## src/rtl/sync_fifo_flex.sv

```systemverilog
// Single-clock FIFO with programmable almost-full/almost-empty thresholds and error pulses.
// Define SYNC_FIFO_FWFT_EN to build it in first-word-fall-through read mode.
module sync_fifo_flex #(
  parameter int WIDTH    = 8,
  parameter int DEPTH    = 16,
  parameter int AF_LEVEL = DEPTH - 2,
  parameter int AE_LEVEL = 2
) (
  input  logic                       clk,
  input  logic                       rst,
  input  logic                       w_en,
  input  logic                       r_en,
  input  logic [WIDTH-1:0]           data_in,
  output logic [WIDTH-1:0]           data_out,
  output logic                       empty,
  output logic                       full,
  output logic                       almost_full,
  output logic                       almost_empty,
  output logic [$clog2(DEPTH):0]     count,
  output logic                       overflow,
  output logic                       underflow
);

  localparam int AW = $clog2(DEPTH);
  localparam int CW = AW + 1;

  logic [WIDTH-1:0] mem [DEPTH];
  logic [AW-1:0]    wptr;
  logic [AW-1:0]    rptr;
  logic [AW-1:0]    rptr_nxt;
  logic [CW-1:0]    count_nxt;
  logic             wr_ok;
  logic             rd_ok;

  assign wr_ok    = w_en && !full;
  assign rd_ok    = r_en && !empty;
  assign rptr_nxt = rptr + AW'(rd_ok);

  always_comb begin
    count_nxt = count;
    unique case ({wr_ok, rd_ok})
      2'b10:   count_nxt = count + CW'(1);
      2'b01:   count_nxt = count - CW'(1);
      default: count_nxt = count;
    endcase
  end

  always_ff @(posedge clk) begin
    if (wr_ok) mem[wptr] <= data_in;
  end

`ifdef SYNC_FIFO_FWFT_EN
  // The head word is freshly written when the FIFO is empty after this edge's pop.
  logic head_new;
  assign head_new = wr_ok && (empty || (count == CW'(1) && rd_ok));
`endif

  always_ff @(posedge clk) begin
    if (rst) begin
      wptr         <= '0;
      rptr         <= '0;
      count        <= '0;
      empty        <= 1'b1;
      full         <= 1'b0;
      almost_empty <= 1'b1;
      almost_full  <= 1'b0;
      overflow     <= 1'b0;
      underflow    <= 1'b0;
      data_out     <= '0;
    end else begin
      if (wr_ok) wptr <= wptr + AW'(1);
      rptr         <= rptr_nxt;
      count        <= count_nxt;
      empty        <= count_nxt == '0;
      full         <= count_nxt == CW'(DEPTH);
      almost_full  <= count_nxt >= CW'(AF_LEVEL);
      almost_empty <= count_nxt <= CW'(AE_LEVEL);
      overflow     <= w_en && full;
      underflow    <= r_en && empty;
`ifdef SYNC_FIFO_FWFT_EN
      if (head_new)
        data_out <= data_in;
      else if (count_nxt != '0)
        data_out <= mem[rptr_nxt];
`else
      if (rd_ok) data_out <= mem[rptr];
`endif
    end
  end

endmodule

```

## config.mk

```make
export PLATFORM = ihp-sg13g2
export DESIGN_NAME = sync_fifo_flex
export DESIGN_NICKNAME = d
export VERILOG_FILES = /design/src/rtl/sync_fifo_flex.sv
export SDC_FILE = /design/constraint.sdc
export NUM_CORES = 1
export LEC_CHECK = 0
export ABC_AREA = 1
export BUFFER_PORTS_ARGS = -buffer_cell sg13g2_buf_2
export CORE_UTILIZATION = 50
export CTS_CLUSTER_SIZE = 5
export DETAILED_ROUTE_END_ITERATION = 8
export GPL_TIMING_DRIVEN = 0
export PLACE_DENSITY = 0.67
export REMOVE_ABC_BUFFERS = 1
export SLEW_MARGIN = 20
export SYNTH_ARGS = -nofsm -noshare
export SYNTH_HDL_FRONTEND = slang
export SYNTH_SLANG_ARGS = --single-unit
```

## constraint.sdc

```tcl
create_clock -name clk -period 1.65 [get_ports clk]
set_clock_uncertainty 0.1 [all_clocks]
set_input_delay 0.33 -clock clk [delete_from_list [all_inputs] [get_ports clk]]
set_output_delay 0.33 -clock clk [all_outputs]
set_load 0.005 [all_outputs]
```

# == Word level (Yosys, flattened, before mapping) ==
# Memory sizes are Yosys's and may differ from the RTL's. A register that Yosys moved wholly into a read port is not among the register bits.
# Index checks and enable logic that the tools add are counted.
# totals
memories,1
output_inout_bits,19
wordCells,29
register_bits,19
input_bits,12
mem_bits_rw,128
# classes
n_eq_ne,3
add_sub_neg,4
n_reduce_logical,7
mux,3
magnitude_cmp,2
# mem_list
memory,depth,word_bits,rd,rd_ports_with_merged_regs,write_ports,line,rtl
mem,16,8,1,1,1,27,logic [WIDTH-1:0] mem [DEPTH];
# op_table
cell,n
one-hot mux 5 bit (2 select lines),1
"adder 5 x 1 -> 5 bit, second input constant",1
"== test 5 bit, second input constant",1
"greater-or-equal comparator 5 x 4 -> 1 bit, second input constant",1
"<= comparator 5 x 2 -> 1 bit, second input constant",1
zero test 5 bit,1
"subtractor 5 x 1 -> 5 bit, second input constant",1
adder 4 x 1 -> 4 bit,1
"adder 4 x 1 -> 4 bit, second input constant",1
logical AND 1 bit,4
"== test 2 x 1 -> 1 bit, second input constant",1
"== test 2 bit, second input constant",1
zero test 1 bit,2
2-to-1 mux 1 bit,2

# == Logic depth before layout (Yosys ltp) ==
# Gate-level depths: netlist of the first run.
# depth
depth_word,5
depth_mapped,13
mapped_depth_nobuf,13

# == Least setup slack after synthesis of the first run ==
# No wires, ideal clock.
# synth_path
kind,input to register
startpoint,in r_en
endpoint,reg full
path_stages,10
path_slack_ns,0.295
path_buffers,0
arrival_time_ns,1.133
required_ns,1.429
setup_time_ns,0.121
path_cell_list,inv_2 nor2_2 nand2_2 nand2_2 a21oi_2 nor2b_2 nor2_1 xnor2_1 nor2b_2 nor2b_1
# synth_via
elab_chain_cells,4
elab_cells_between_ends,5
cone_classes,3 x eq/ne; 1 x mux; 1 x reduce/logical
# synth_lines
element,line,rtl
"start, declared",12,"input logic r_en,"
logical AND 1 bit (*),36,assign rd_ok = r_en && !empty;
== test 2 x 1 -> 1 bit or == test 2 bit (tied branches),41,"unique case ({wr_ok, rd_ok})"
one-hot mux 5 bit (2 select lines) (*),41,
== test 5 bit (*),75,full <= count_nxt == CW'(DEPTH);
"end signal, assigned",75,
"end, declared",16,"output logic full,"
# Mark *: on every way between the ends. The rest lies on a longest branch, timed or not.
# A chain may end at the register's enable or synchronous reset.

==> reports/results.tsv, run 1 <==
stage	metric	value	unit
run_status	outcome	finished, violations left	
run_status	failing checks	max-fanout violations	
place	DP HPWL	21100	µm
pwr	combinational share of power	9.6	%
sta	hold slack	0.0340	ns
pwr	maximum vdd drop	9360	µV
cells_and_area	# fillers	1337	
worst_setup_path	Worst setup endpoint	data_out[5]$_SDFFE_PP0P_	
cells_and_area	layout cell share with drive strength beyond 1	11.4	%
pwr	clock power share	37.6	%
detailed_routing	Metal4 Routed Length	903	µm
detailed_routing	post-DR wirelength/cell	24.9	µm
pwr	Net Sw Frac	18.9	%
die	Die W	199	µm
worst_setup_path	worst endpoint data arrival time	1.68	ns
detailed_routing	total wire length	28000	µm
clocking	clock sink count	155	
worst_setup_path	Startpoint Class	flop	
die	DIE HEIGHT	199	µm
sta	Worst-Margin Slew	0.261	ns
detailed_routing	initial DRC count	360	
pwr	power per cell area	662	nW/µm²
die	full die area	39600	µm²
worst_setup_path	Crit path required time	1.79	ns
detailed_routing	Metal2 WL	14600	µm
grt	gr ovfl total	0	
worst_setup_path	Worst path max stage delay	0.19	ns
sta	Slew HR	89.6	%
sta	max-slew violation count	0	
pwr	Internal	8.96	mW
sta	max-fanout violation count	1	
grt	antenna violations before repair	0	
die	number of I/O pins	31	
worst_setup_path	r2r worst-path depth	10	
die	Core Box Area	25900	µm²
pwr	Sw Pwr	2.09	mW
yosys	Yosys cell types	28	
detailed_routing	DR vias/cell	5.63	
worst_setup_path	CP endpoint kind	flop	
clocking	CTS Buf Count	49	
detailed_routing	final antenna-violating net count	0	
job	Max-cap violations	0	
detailed_routing	Metal3 wire len	12500	µm
grt	first-pass GRT wire length	43600	µm
worst_setup_path	RR Endpoint	data_out[5]$_SDFFE_PP0P_	
yosys	synthesized flop and latch total	155	
worst_setup_path	beginning of the critical path	rptr[2]$_SDFF_PP0_	
place	DP Area	15000	µm²
detailed_routing	vias post-DR	6335	
sta	crit share post-route	93.8	%
worst_setup_path	reg-to-reg startpoint	rptr[2]$_SDFF_PP0_	
clocking	H-tree levels	5	
clocking	clock-pin transition on the worst setup and hold timing paths	0.03	ns
place	buffers added on ports	30	
worst_setup_path	Reg2Reg Setup Slack	0.10	ns
cells_and_area	ANT cells	0	
hold_path	Min-Delay Path Class	in2reg	
grt	Global Route Usage Sum	9.74	%
die	Initial Utilization	51.8	%
sta	Fin. Hold Viols	0	
yosys	Synth Instances	852	
cells_and_area	nets@finish	1134	
yosys	post-synthesis sequential area ratio	56.5	%
sta	top achievable clock speed	646	MHz
cells_and_area	utilization after layout	64.4	%
worst_setup_path	Max FO, Critical Path	8	
worst_setup_path	cell chain of the critical path	buf_8, buf_8, inv_2, buf_4, buf_2, buf_4, a21oi_1, o21ai_1, nand3_1, a21oi_1	
sta	final setup fails	0	
detailed_routing	Remaining DRCs	0	
sta	Fin Setup TNS	0	ns
grt	vias in the first global route	6501	
clocking	Skew-Pair Late Insertion Delay	0.37	ns
clocking	CTS tree	built	
clocking	Root Driver	buf_8	
cells_and_area	final instance area	16700	µm²
sta	fin crit period	1.55	ns
cells_and_area	synthesis-to-layout area growth	24.3	%
yosys	Cell Area, Synth	13400	µm²
clocking	clock tree buffer depth	3	
die	row count	42	
detailed_routing	Pre-antenna DRT Iters	4	
worst_setup_path	Setup CP Type	reg2reg	
worst_setup_path	Worst path slowest cell	dfrbpq_2	
pwr	Overall Power	11.0	mW
grt	largest net degree at the start of global routing	17	
pwr	Leak	666	nW
die	# Taps	0	
yosys	Mean Syn Cell Area	15.8	µm²
pwr	Sequential Power Share	52.8	%
yosys	synth warn	1	
place	GP Congestion	0.444	
-- state kept, by name, indices dropped and copies added (netlist names) --
register	count
almost_empty	1
underflow	1
rptr	4
mem	128
wptr	4
almost_full	1
data_out	8
count	5
empty	1
full	1
overflow	1
-- power by group through the flow --
| stage | combinational (mW) | clock, mW | sequential (mW) |
|---|---|---|---|
| after CTS | 1.05 | 4.18 | 5.83 |
| after floorplan | 0.663 | 0 | 5.84 |
| after detailed placement | 1.03 | 0 | 5.86 |
| after global placement | 0.931 | 0 | 5.88 |
| final | 1.06 | 4.16 | 5.83 |
| after global routing | 1.20 | 4.37 | 5.86 |
-- worst max-delay path: cells and delay by family, from the launching register on --
family | cells | cell delay (ns)
buffers and inverters | 6 | 0.73
AOI/OAI and AO/OA | 3 | 0.29
DFF | 1 | 0.19
and+or+nand+nor | 1 | 0.10
-- layer usage --
layer | share of wire, % | vias up | track usage, %
Metal3 | 45 | 122 | 15.9
Metal4 | 3.2 | 2 | 0.291
Metal1 | - | 3337 | -
Metal5 | 0.11 | - | 0
Metal2 | 52 | 2874 | 23.6
-- stage by stage --
stage	setup WS, ns	instances
finish	0.103	1125
global placement	-2.29	972
CTS	0.00530	1120
detailed placement	-0.605	1069
floorplan	-0.855	942
global route	-0.00169	1125
-- worst min-delay path by stage --
| stage | start | end | slack (ns) | depth (start not counted) |
|---|---|---|---|---|
| finish | data_in[4] | mem[15][4]$_DFFE_PP_ | 0.03 | 3 |
| global route | data_in[4] | mem[15][4]$_DFFE_PP_ | 0.01 | 3 |
| CTS | r_en | underflow$_SDFF_PP0_ | 0.005 | 2 |
| detailed placement | mem[13][1]$_DFFE_PP_ | mem[13][1]$_DFFE_PP_ | 0.18 | 2 |
| global placement | mem[1][0]$_DFFE_PP_ | mem[1][0]$_DFFE_PP_ | 0.17 | 2 |
| floorplan | mem[13][0]$_DFFE_PP_ | mem[13][0]$_DFFE_PP_ | 0.17 | 2 |
-- layout by cell type (no fill, tap or decap), drive strengths merged, types with 15 or more instances in the layout --
cell type    n
o21ai      181
tiehi      155
buf        176
nand3       28
inv         74
a21oi       87
dfrbpq     155
nor2        41
nor3        15
nand2      165
-- cell families after synthesis --
logic type             after synthesis  synth area share (%)
XOR/XNOR                             4                 0.432
other                                1                0.0540
AO/OA/AOI/OAI                      284                  19.6
buffers and inverters              133                  6.67
AND/OR/NAND/NOR                    275                  16.7
flip-flops                         155                  56.5
-- synthesized netlist by cell type (all sizes together) --
| master | instances | share of area (%) |
|---|---|---|
| nor2 | 41 | 2.4 |
| inv | 69 | 2.8 |
| nand2 | 165 | 9.3 |
| tiehi | 1 | 0.054 |
| and3 | 2 | 0.19 |
| a21oi | 87 | 5.9 |
| buf | 64 | 3.9 |
| nor2b | 7 | 0.55 |
| nor4 | 1 | 0.16 |
| a22oi | 5 | 0.40 |
| nand3 | 28 | 1.9 |
| and2 | 1 | 0.068 |
| nor3 | 15 | 1.1 |
| a21o | 11 | 1.0 |
| o21ai | 181 | 12 |
| nand2b | 12 | 0.81 |
| xnor2 | 3 | 0.32 |
| xor2 | 1 | 0.11 |
| nand3b | 3 | 0.28 |
| dfrbpq | 155 | 57 |
-- cell type report --
cell class              instances  area (µm²)  area share [%]
multi-input cells             563        4930            29.5
tie cells                     155        1120            6.74
clock buffers                  49        1500            9.01
flip-flops and latches        155        7600            45.5
repair buffers                129        1130            6.77
clock inverters                 5        27.2           0.163
inverters                      69         383            2.29
-- repair_timing --
action	CTS	global route
endpoints found under the hold margin	1	1
resized for setup	25	10
cloned	0	0
endpoints found under the setup margin	10	23
setup buffers	0	4
pin swaps	2	7
hold buffers	1	1
Power figures use the tool's default switching activity.
==> inputs of run 2 (changes only) <==
--- a/config.mk
+++ b/config.mk
@@ -10,8 +10,10 @@
 export CORE_UTILIZATION = 50
 export CTS_CLUSTER_SIZE = 5
 export DETAILED_ROUTE_END_ITERATION = 8
+export GPL_ROUTABILITY_DRIVEN = 0
 export GPL_TIMING_DRIVEN = 0
 export PLACE_DENSITY = 0.67
+export RECOVER_POWER = 50
 export REMOVE_ABC_BUFFERS = 1
 export SLEW_MARGIN = 20
 export SYNTH_ARGS = -nofsm -noshare
==> reports/results.tsv, run 2 (synthesis gave the netlist of run 1 again) <==
stage	metric	value	unit	change
run_status	outcome	finished, violations left		unchanged
run_status	failing checks	max-fanout violations		unchanged
sta	Worst-Margin Slew	0.256	ns	was 0.261 ns
grt	vias in the first global route	6501		unchanged
clocking	clock sink count	155		unchanged
sta	fin crit period	1.55	ns	about the same
detailed_routing	total wire length	28000	µm	about the same
worst_setup_path	Max FO, Critical Path	8		unchanged
clocking	Root Driver	buf_8		unchanged
pwr	Leak	665	nW	was 666 nW
clocking	CTS Buf Count	49		unchanged
clocking	clock-pin transition on the worst setup and hold timing paths	0.02	ns	was 0.03 ns
worst_setup_path	worst endpoint data arrival time	1.70	ns	was 1.68 ns
pwr	power per cell area	663	nW/µm²	was 662 nW/µm²
hold_path	worst hold path depth	3		unchanged
detailed_routing	initial DRC count	366		was 360
sta	crit share post-route	94.0	%	was 93.8%
detailed_routing	Metal2 WL	14300	µm	was 14,600 µm
detailed_routing	DR vias/cell	5.63		about the same
worst_setup_path	r2r worst-path depth	11		was 10
worst_setup_path	most used cell, CP	buf_8		
die	Die W	199	µm	unchanged
place	placed insts	1069		unchanged
worst_setup_path	Startpoint Class	flop		unchanged
worst_setup_path	Setup CP Type	reg2reg		unchanged
cells_and_area	multi-input logic area	4910	µm²	was 4930 µm²
detailed_routing	post-DR wirelength/cell	24.9	µm	about the same
cells_and_area	# fillers	1349		was 1,337
job	Max-cap violations	0		unchanged
grt	antenna violations before repair	0		unchanged
sta	top achievable clock speed	645	MHz	was 646 MHz
cells_and_area	nets@finish	1134		unchanged
clocking	H-tree levels	5		unchanged
worst_setup_path	cell chain of the critical path	buf_8, buf_8, inv_2, buf_8, buf_2, o21ai_1, a21oi_1, o21ai_1, nand3_1, nand2_1, a21oi_1		was buf_8, buf_8, inv_2, buf_4, buf_2, buf_4, a21oi_1, o21ai_1, nand3_1, a21oi_1
detailed_routing	vias post-DR	6333		was 6,335
cells_and_area	register area	7600	µm²	unchanged
clocking	Skew-Pair Late Insertion Delay	0.37	ns	about the same
cells_and_area	layout cell share with drive strength beyond 1	9.07	%	was 11.4%
grt	gr ovfl total	0		unchanged
die	Core Box Area	25900	µm²	unchanged
die	# Taps	0		unchanged
sta	max-slew violation count	0		unchanged
sta	Fin. Hold Viols	0		unchanged
sta	final setup fails	0		unchanged
die	Initial Utilization	51.8	%	unchanged
die	number of I/O pins	31		unchanged
worst_setup_path	Crit path required time	1.79	ns	about the same
cells_and_area	post-route insts no fill	1125		unchanged
worst_setup_path	CP Depth	11		was 10
detailed_routing	Metal4 Routed Length	1280	µm	was 903 µm
die	DIE HEIGHT	199	µm	unchanged
worst_setup_path	CP bufs+invs	5		was 6
worst_setup_path	CP top delay family	buffers and inverters		unchanged
sta	max-fanout violation count	1		unchanged
cells_and_area	synthesis-to-layout area growth	23.9	%	was 24.3%
cells_and_area	utilization after layout	64.2	%	was 64.4%
cells_and_area	max reg flops	128		unchanged
worst_setup_path	CP endpoint kind	flop		unchanged
grt	Global Route Usage Sum	9.74	%	unchanged
worst_setup_path	Worst path max stage delay	0.20	ns	was 0.19 ns
detailed_routing	Metal3 wire len	12400	µm	was 12,500 µm
clocking	CTS tree	built		unchanged
hold_path	Min-Delay Path Class	in2reg		unchanged
grt	largest net degree at the start of global routing	17		unchanged
cells_and_area	most common cell after layout, fill and taps aside	o21ai_1		unchanged
cells_and_area	biggest regs	mem (128), data_out (8), count (5)		unchanged
detailed_routing	final antenna-violating net count	0		unchanged
worst_setup_path	Worst path slowest cell	dfrbpq_2		unchanged
die	row count	42		unchanged
die	full die area	39600	µm²	unchanged
place	buffers added on ports	30		unchanged
cells_and_area	ANT cells	0		unchanged
cells_and_area	Reg with most FFs	mem		unchanged
place	DP HPWL	21100	µm	unchanged
cells_and_area	most frequent cells in the layout	o21ai_1 (181), nand2_1 (156), tiehi (155)		was o21ai_1 (181), tiehi (155), dfrbpq_1 (153)
clocking	clock tree buffer depth	3		unchanged
grt	first-pass GRT wire length	43600	µm	unchanged
detailed_routing	Pre-antenna DRT Iters	4		unchanged
pwr	maximum vdd drop	9390	µV	was 9360 µV
detailed_routing	Remaining DRCs	0		unchanged
sta	Slew HR	89.8	%	was 89.6%
==> run 2: repair_timing <==
item,CTS,global route
endpoints found under the hold margin,1,1
hold buffers,1,1
setup endpoints to repair,10,23
gates resized for setup,25,10
cloned,0,0
pin swaps,2,7
setup buffers,0,4
==> run 2: report_power, final <==
group	total, mW	switching, mW	internal, mW
sequential	5.83	0.157	5.67
combinational	1.04	0.651	0.390
clock	4.16	1.28	2.88
total	11.0	2.08	8.94
==> run 2: metal layers <==
layer,global-route usage [%],share of wire (%),up-vias
Metal3,15.9,44,138
Metal1,-,-,3334
Metal4,0.291,4.6,0
Metal5,0,0,-
Metal2,23.6,51,2861
==> run 2: worst paths after layout <==
kind,from,slack (ns),endpoint
hold reg to reg,mem[13][1]$_DFFE_PP_,0.18,mem[13][1]$_DFFE_PP_
setup reg to reg,rptr[2]$_SDFF_PP0_,0.1,data_out[4]$_SDFFE_PP0P_
setup / recovery,rptr[2]$_SDFF_PP0_,0.1,data_out[4]$_SDFFE_PP0P_
hold / removal,data_in[4],0.03,mem[15][4]$_DFFE_PP_
==> run 2: area by class of cell <==
type	instances	share of cell area [%]
Sequential cell	155	45.7
Clock inverter	5	0.164
Timing Repair Buffer	129	6.58
Inverter	69	2.30
Clock buffer	49	9.04
Multi-Input combinational cell	563	29.5
Tie cell	155	6.76
==> run 2: tightest hold or removal path, cell delays in order <==
cell     delay (ns)
buf_2          0.06
nand2_1        0.04
o21ai_1        0.04
==> run 2: through the flow <==
step / total power [mW] / setup slack [ns] / setup TNS [ns] / hold slack (ns) / cell area [µm²]
finish: 11.0 / 0.0993 / 0 / 0.0332 / 16600
global placement: 6.81 / -2.29 / -27.09 / 0.175 / 14300
floorplan: 6.50 / -0.855 / -7.72 / 0.166 / 14000
CTS: 11.1 / 0.00530 / 0 / 0.00544 / 16600
global route: 11.4 / -0.00144 / -0.00144 / 0.0149 / 16600
detailed placement: 6.89 / -0.605 / -5.01 / 0.179 / 15000
==> inputs of run 3 (changes only) <==
--- a/config.mk
+++ b/config.mk
@@ -12,6 +12,7 @@
 export DETAILED_ROUTE_END_ITERATION = 8
 export GPL_ROUTABILITY_DRIVEN = 0
 export GPL_TIMING_DRIVEN = 0
+export MAX_ROUTING_LAYER = Metal4
 export PLACE_DENSITY = 0.67
 export RECOVER_POWER = 50
 export REMOVE_ABC_BUFFERS = 1
==> constraint.sdc (replaced) <==
create_clock -name clk -period 1.55 [get_ports clk]
set_clock_uncertainty 0.1 [all_clocks]
set_input_delay 0.31 -clock clk [delete_from_list [all_inputs] [get_ports clk]]
set_output_delay 0.31 -clock clk [all_outputs]
set_load 0.1 [all_outputs]
==> reports/results.tsv, run 3 (synthesis gave the netlist of run 1 again) <==
stage	metric	value	unit	change
hold_path	Min-Delay Path Class	in2reg		unchanged
sta	final setup fails	0		unchanged
grt	gr ovfl total	0		unchanged
die	DIE HEIGHT	199	µm	unchanged
sta	max-slew violation count	0		unchanged
pwr	Leak	659	nW	was 665 nW
clocking	Skew-Pair Late Insertion Delay	0.37	ns	about the same
cells_and_area	ANT cells	0		unchanged
sta	fin crit period	1.46	ns	was 1.55 ns
clocking	H-tree levels	5		unchanged
die	Core Box Area	25900	µm²	unchanged
worst_setup_path	cell chain of the critical path	buf_8, buf_8, inv_8, buf_8, buf_4, o21ai_1, a21oi_1, o21ai_1, nand3_1, nand2_2, a21oi_2		was buf_8, buf_8, inv_2, buf_8, buf_2, o21ai_1, a21oi_1, o21ai_1, nand3_1, nand2_1, a21oi_1
grt	antenna violations before repair	0		unchanged
place	placed insts	1069		unchanged
worst_setup_path	worst endpoint data arrival time	1.61	ns	was 1.70 ns
detailed_routing	total wire length	28200	µm	was 28,000 µm
detailed_routing	post-DR wirelength/cell	24.9	µm	about the same
grt	Global Route Usage Sum	13.5	%	was 9.74%
clocking	clock sink count	155		unchanged
sta	max-fanout violation count	1		unchanged
pwr	Internal	9.55	mW	was 8.94 mW
die	row count	42		unchanged
pwr	Net Sw Frac	21.0	%	was 18.9%
clocking	CTS tree	built		unchanged
sta	crit share post-route	94.2	%	was 94.0%
cells_and_area	biggest regs	mem (128), data_out (8), count (5)		unchanged
worst_setup_path	most used cell, CP	buf_8		unchanged
run_status	failing checks	max-fanout violations		unchanged
hold_path	Hold Path End	overflow$_SDFF_PP0_		was mem[15][4]$_DFFE_PP_
die	number of I/O pins	31		unchanged
die	Initial Utilization	51.8	%	unchanged
pwr	Sequential Power Share	51.3	%	was 52.8%
detailed_routing	initial DRC count	325		was 366
detailed_routing	vias post-DR	6348		was 6,333
hold_path	hold_sp	w_en		was data_in[4]
detailed_routing	final antenna-violating net count	0		unchanged
cells_and_area	most common cell after layout, fill and taps aside	o21ai_1		unchanged
sta	hold slack	0.0254	ns	was 0.0332 ns
worst_setup_path	Setup CP Type	reg2reg		unchanged
cells_and_area	nets@finish	1141		was 1,134
clocking	Root Driver	buf_8		unchanged
cells_and_area	most frequent cells in the layout	o21ai_1 (181), tiehi (155), dfrbpq_1 (153)		was o21ai_1 (181), nand2_1 (156), tiehi (155)
place	buffers added on ports	30		unchanged
worst_setup_path	r2r worst-path depth	11		unchanged
sta	top achievable clock speed	685	MHz	was 645 MHz
worst_setup_path	Worst path max stage delay	0.21	ns	was 0.20 ns
pwr	maximum vdd drop	9990	µV	was 9390 µV
clocking	clock tree buffer depth	3		unchanged
worst_setup_path	Max FO, Critical Path	8		unchanged
sta	Fin. Hold Viols	0		unchanged
detailed_routing	Remaining DRCs	0		unchanged
pwr	clock power share	36.5	%	was 37.7%
place	DP HPWL	21100	µm	unchanged
worst_setup_path	RR Endpoint	data_out[4]$_SDFFE_PP0P_		unchanged
job	Max-cap violations	0		unchanged
run_status	outcome	finished, violations left		unchanged
cells_and_area	max reg flops	128		unchanged
cells_and_area	Reg with most FFs	mem		unchanged
clocking	CTS Buf Count	49		unchanged
sta	Slew HR	89.5	%	was 89.8%
worst_setup_path	CP endpoint kind	flop		unchanged
pwr	power per cell area	719	nW/µm²	was 663 nW/µm²
die	# Taps	0		unchanged
worst_setup_path	Worst path slowest cell	nand3_1		was dfrbpq_2
grt	largest net degree at the start of global routing	17		unchanged
detailed_routing	DR vias/cell	5.61		was 5.63
worst_setup_path	Startpoint Class	flop		unchanged
grt	first-pass GRT wire length	43700	µm	was 43,600 µm
pwr	combinational share of power	12.2	%	was 9.4%
die	full die area	39600	µm²	unchanged
grt	vias in the first global route	6538		was 6,501
clocking	clock-pin transition on the worst setup and hold timing paths	0.02	ns	about the same
pwr	Sw Pwr	2.55	mW	was 2.08 mW
detailed_routing	Pre-antenna DRT Iters	4		unchanged
cells_and_area	synthesis-to-layout area growth	25.3	%	was 23.9%
cells_and_area	layout cell share with drive strength beyond 1	12.5	%	was 9.07%
worst_setup_path	Crit path required time	1.70	ns	was 1.79 ns
worst_setup_path	Reg2Reg Setup Slack	0.09	ns	was 0.1 ns
worst_setup_path	reg-to-reg startpoint	rptr[2]$_SDFF_PP0_		unchanged
cells_and_area	post-route insts no fill	1132		was 1,125
hold_path	worst hold path depth	2		was 3
die	Die W	199	µm	unchanged
sta	Worst-Margin Slew	0.263	ns	was 0.256 ns
cells_and_area	utilization after layout	64.9	%	was 64.2%
-- run 3: changes by cell type in the layout (fill, tap and decap cells not counted), moves of 2 or more --
cell     previous run  this run
nand2_1           156       150
buf_2              17        44
buf_1             100        76
buf_4               6         9
a21oi_2             1         3
a21oi_1            86        84
nand2_2             9        15
inv_2               4         2
-- run 3: final cells by class --
cell class / count / area [µm²]
fillers: 1338 / 9090
tie cells: 155 / 1120
repair buffers: 136 / 1220
clock inverters: 5 / 27.2
multi-input cells: 563 / 4950
clock buffers: 49 / 1500
inverters: 69 / 397
flip-flops and latches: 155 / 7600
-- run 3: critical path: cells and delay by family (launching register included) --
family / cells / cell delay [ns]
AO/OA/AOI/OAI: 4 / 0.38
buffers and inverters: 5 / 0.37
flip-flops: 1 / 0.20
AND/OR/NAND/NOR: 2 / 0.29
-- run 3: worst max path at each step --
| stage | from | endpoint | slack, ns | cells after the start |
|---|---|---|---|---|
| global placement | rptr[2]$_SDFF_PP0_ | data_out[4]$_SDFFE_PP0P_ | -2.39 | 7 |
| finish | rptr[2]$_SDFF_PP0_ | data_out[4]$_SDFFE_PP0P_ | 0.09 | 11 |
| CTS | rptr[0]$_SDFF_PP0_ | data_out[4]$_SDFFE_PP0P_ | 0.01 | 10 |
| global route | rptr[2]$_SDFF_PP0_ | data_out[4]$_SDFFE_PP0P_ | -0.005 | 11 |
| detailed placement | rptr[2]$_SDFF_PP0_ | data_out[5]$_SDFFE_PP0P_ | -0.70 | 13 |
| floorplan | rptr[2]$_SDFF_PP0_ | data_out[0]$_SDFFE_PP0P_ | -0.96 | 7 |
-- run 3: stage by stage --
step	TNS, ns	area (µm²)	total power, mW	worst slack, ns
3_3_place_gp	-34.04	14300	7.58	-2.39
6_report	0	16800	12.1	0.0896
5_1_grt	-0.0127	16800	12.5	-0.00489
2_1_floorplan	-9.17	14000	7.24	-0.956
4_1_cts	0	16700	12.1	0.0140
3_5_place_dp	-8.89	15000	7.66	-0.705
-- run 3: repair_timing --
| item | 4_1_cts | 5_1_grt |
|---|---|---|
| pin swaps | 3 | 12 |
| setup endpoints to repair | 13 | 42 |
| hold buffers | 3 | 0 |
| setup buffers | 1 | 9 |
| hold endpoints to repair | 5 | 0 |
| resized for setup | 30 | 24 |
-- run 3: power by group through the flow --
| stage | Combinational, mW | Sequential (mW) | Clock, mW |
|---|---|---|---|
| 3_5_place_dp | 1.42 | 6.24 | 0 |
| 6_report | 1.48 | 6.20 | 4.42 |
| 2_1_floorplan | 0.706 | 6.53 | 0 |
| 3_3_place_gp | 1.31 | 6.26 | 0 |
| 4_1_cts | 1.45 | 6.20 | 4.45 |
| 5_1_grt | 1.63 | 6.23 | 4.65 |
-- run 3: routing by layer --
metal,routed length [µm],GRT usage [%]
Metal3,12400,15.9
Metal4,1020,0.358
Metal2,14700,23.6
Metal5,0,-
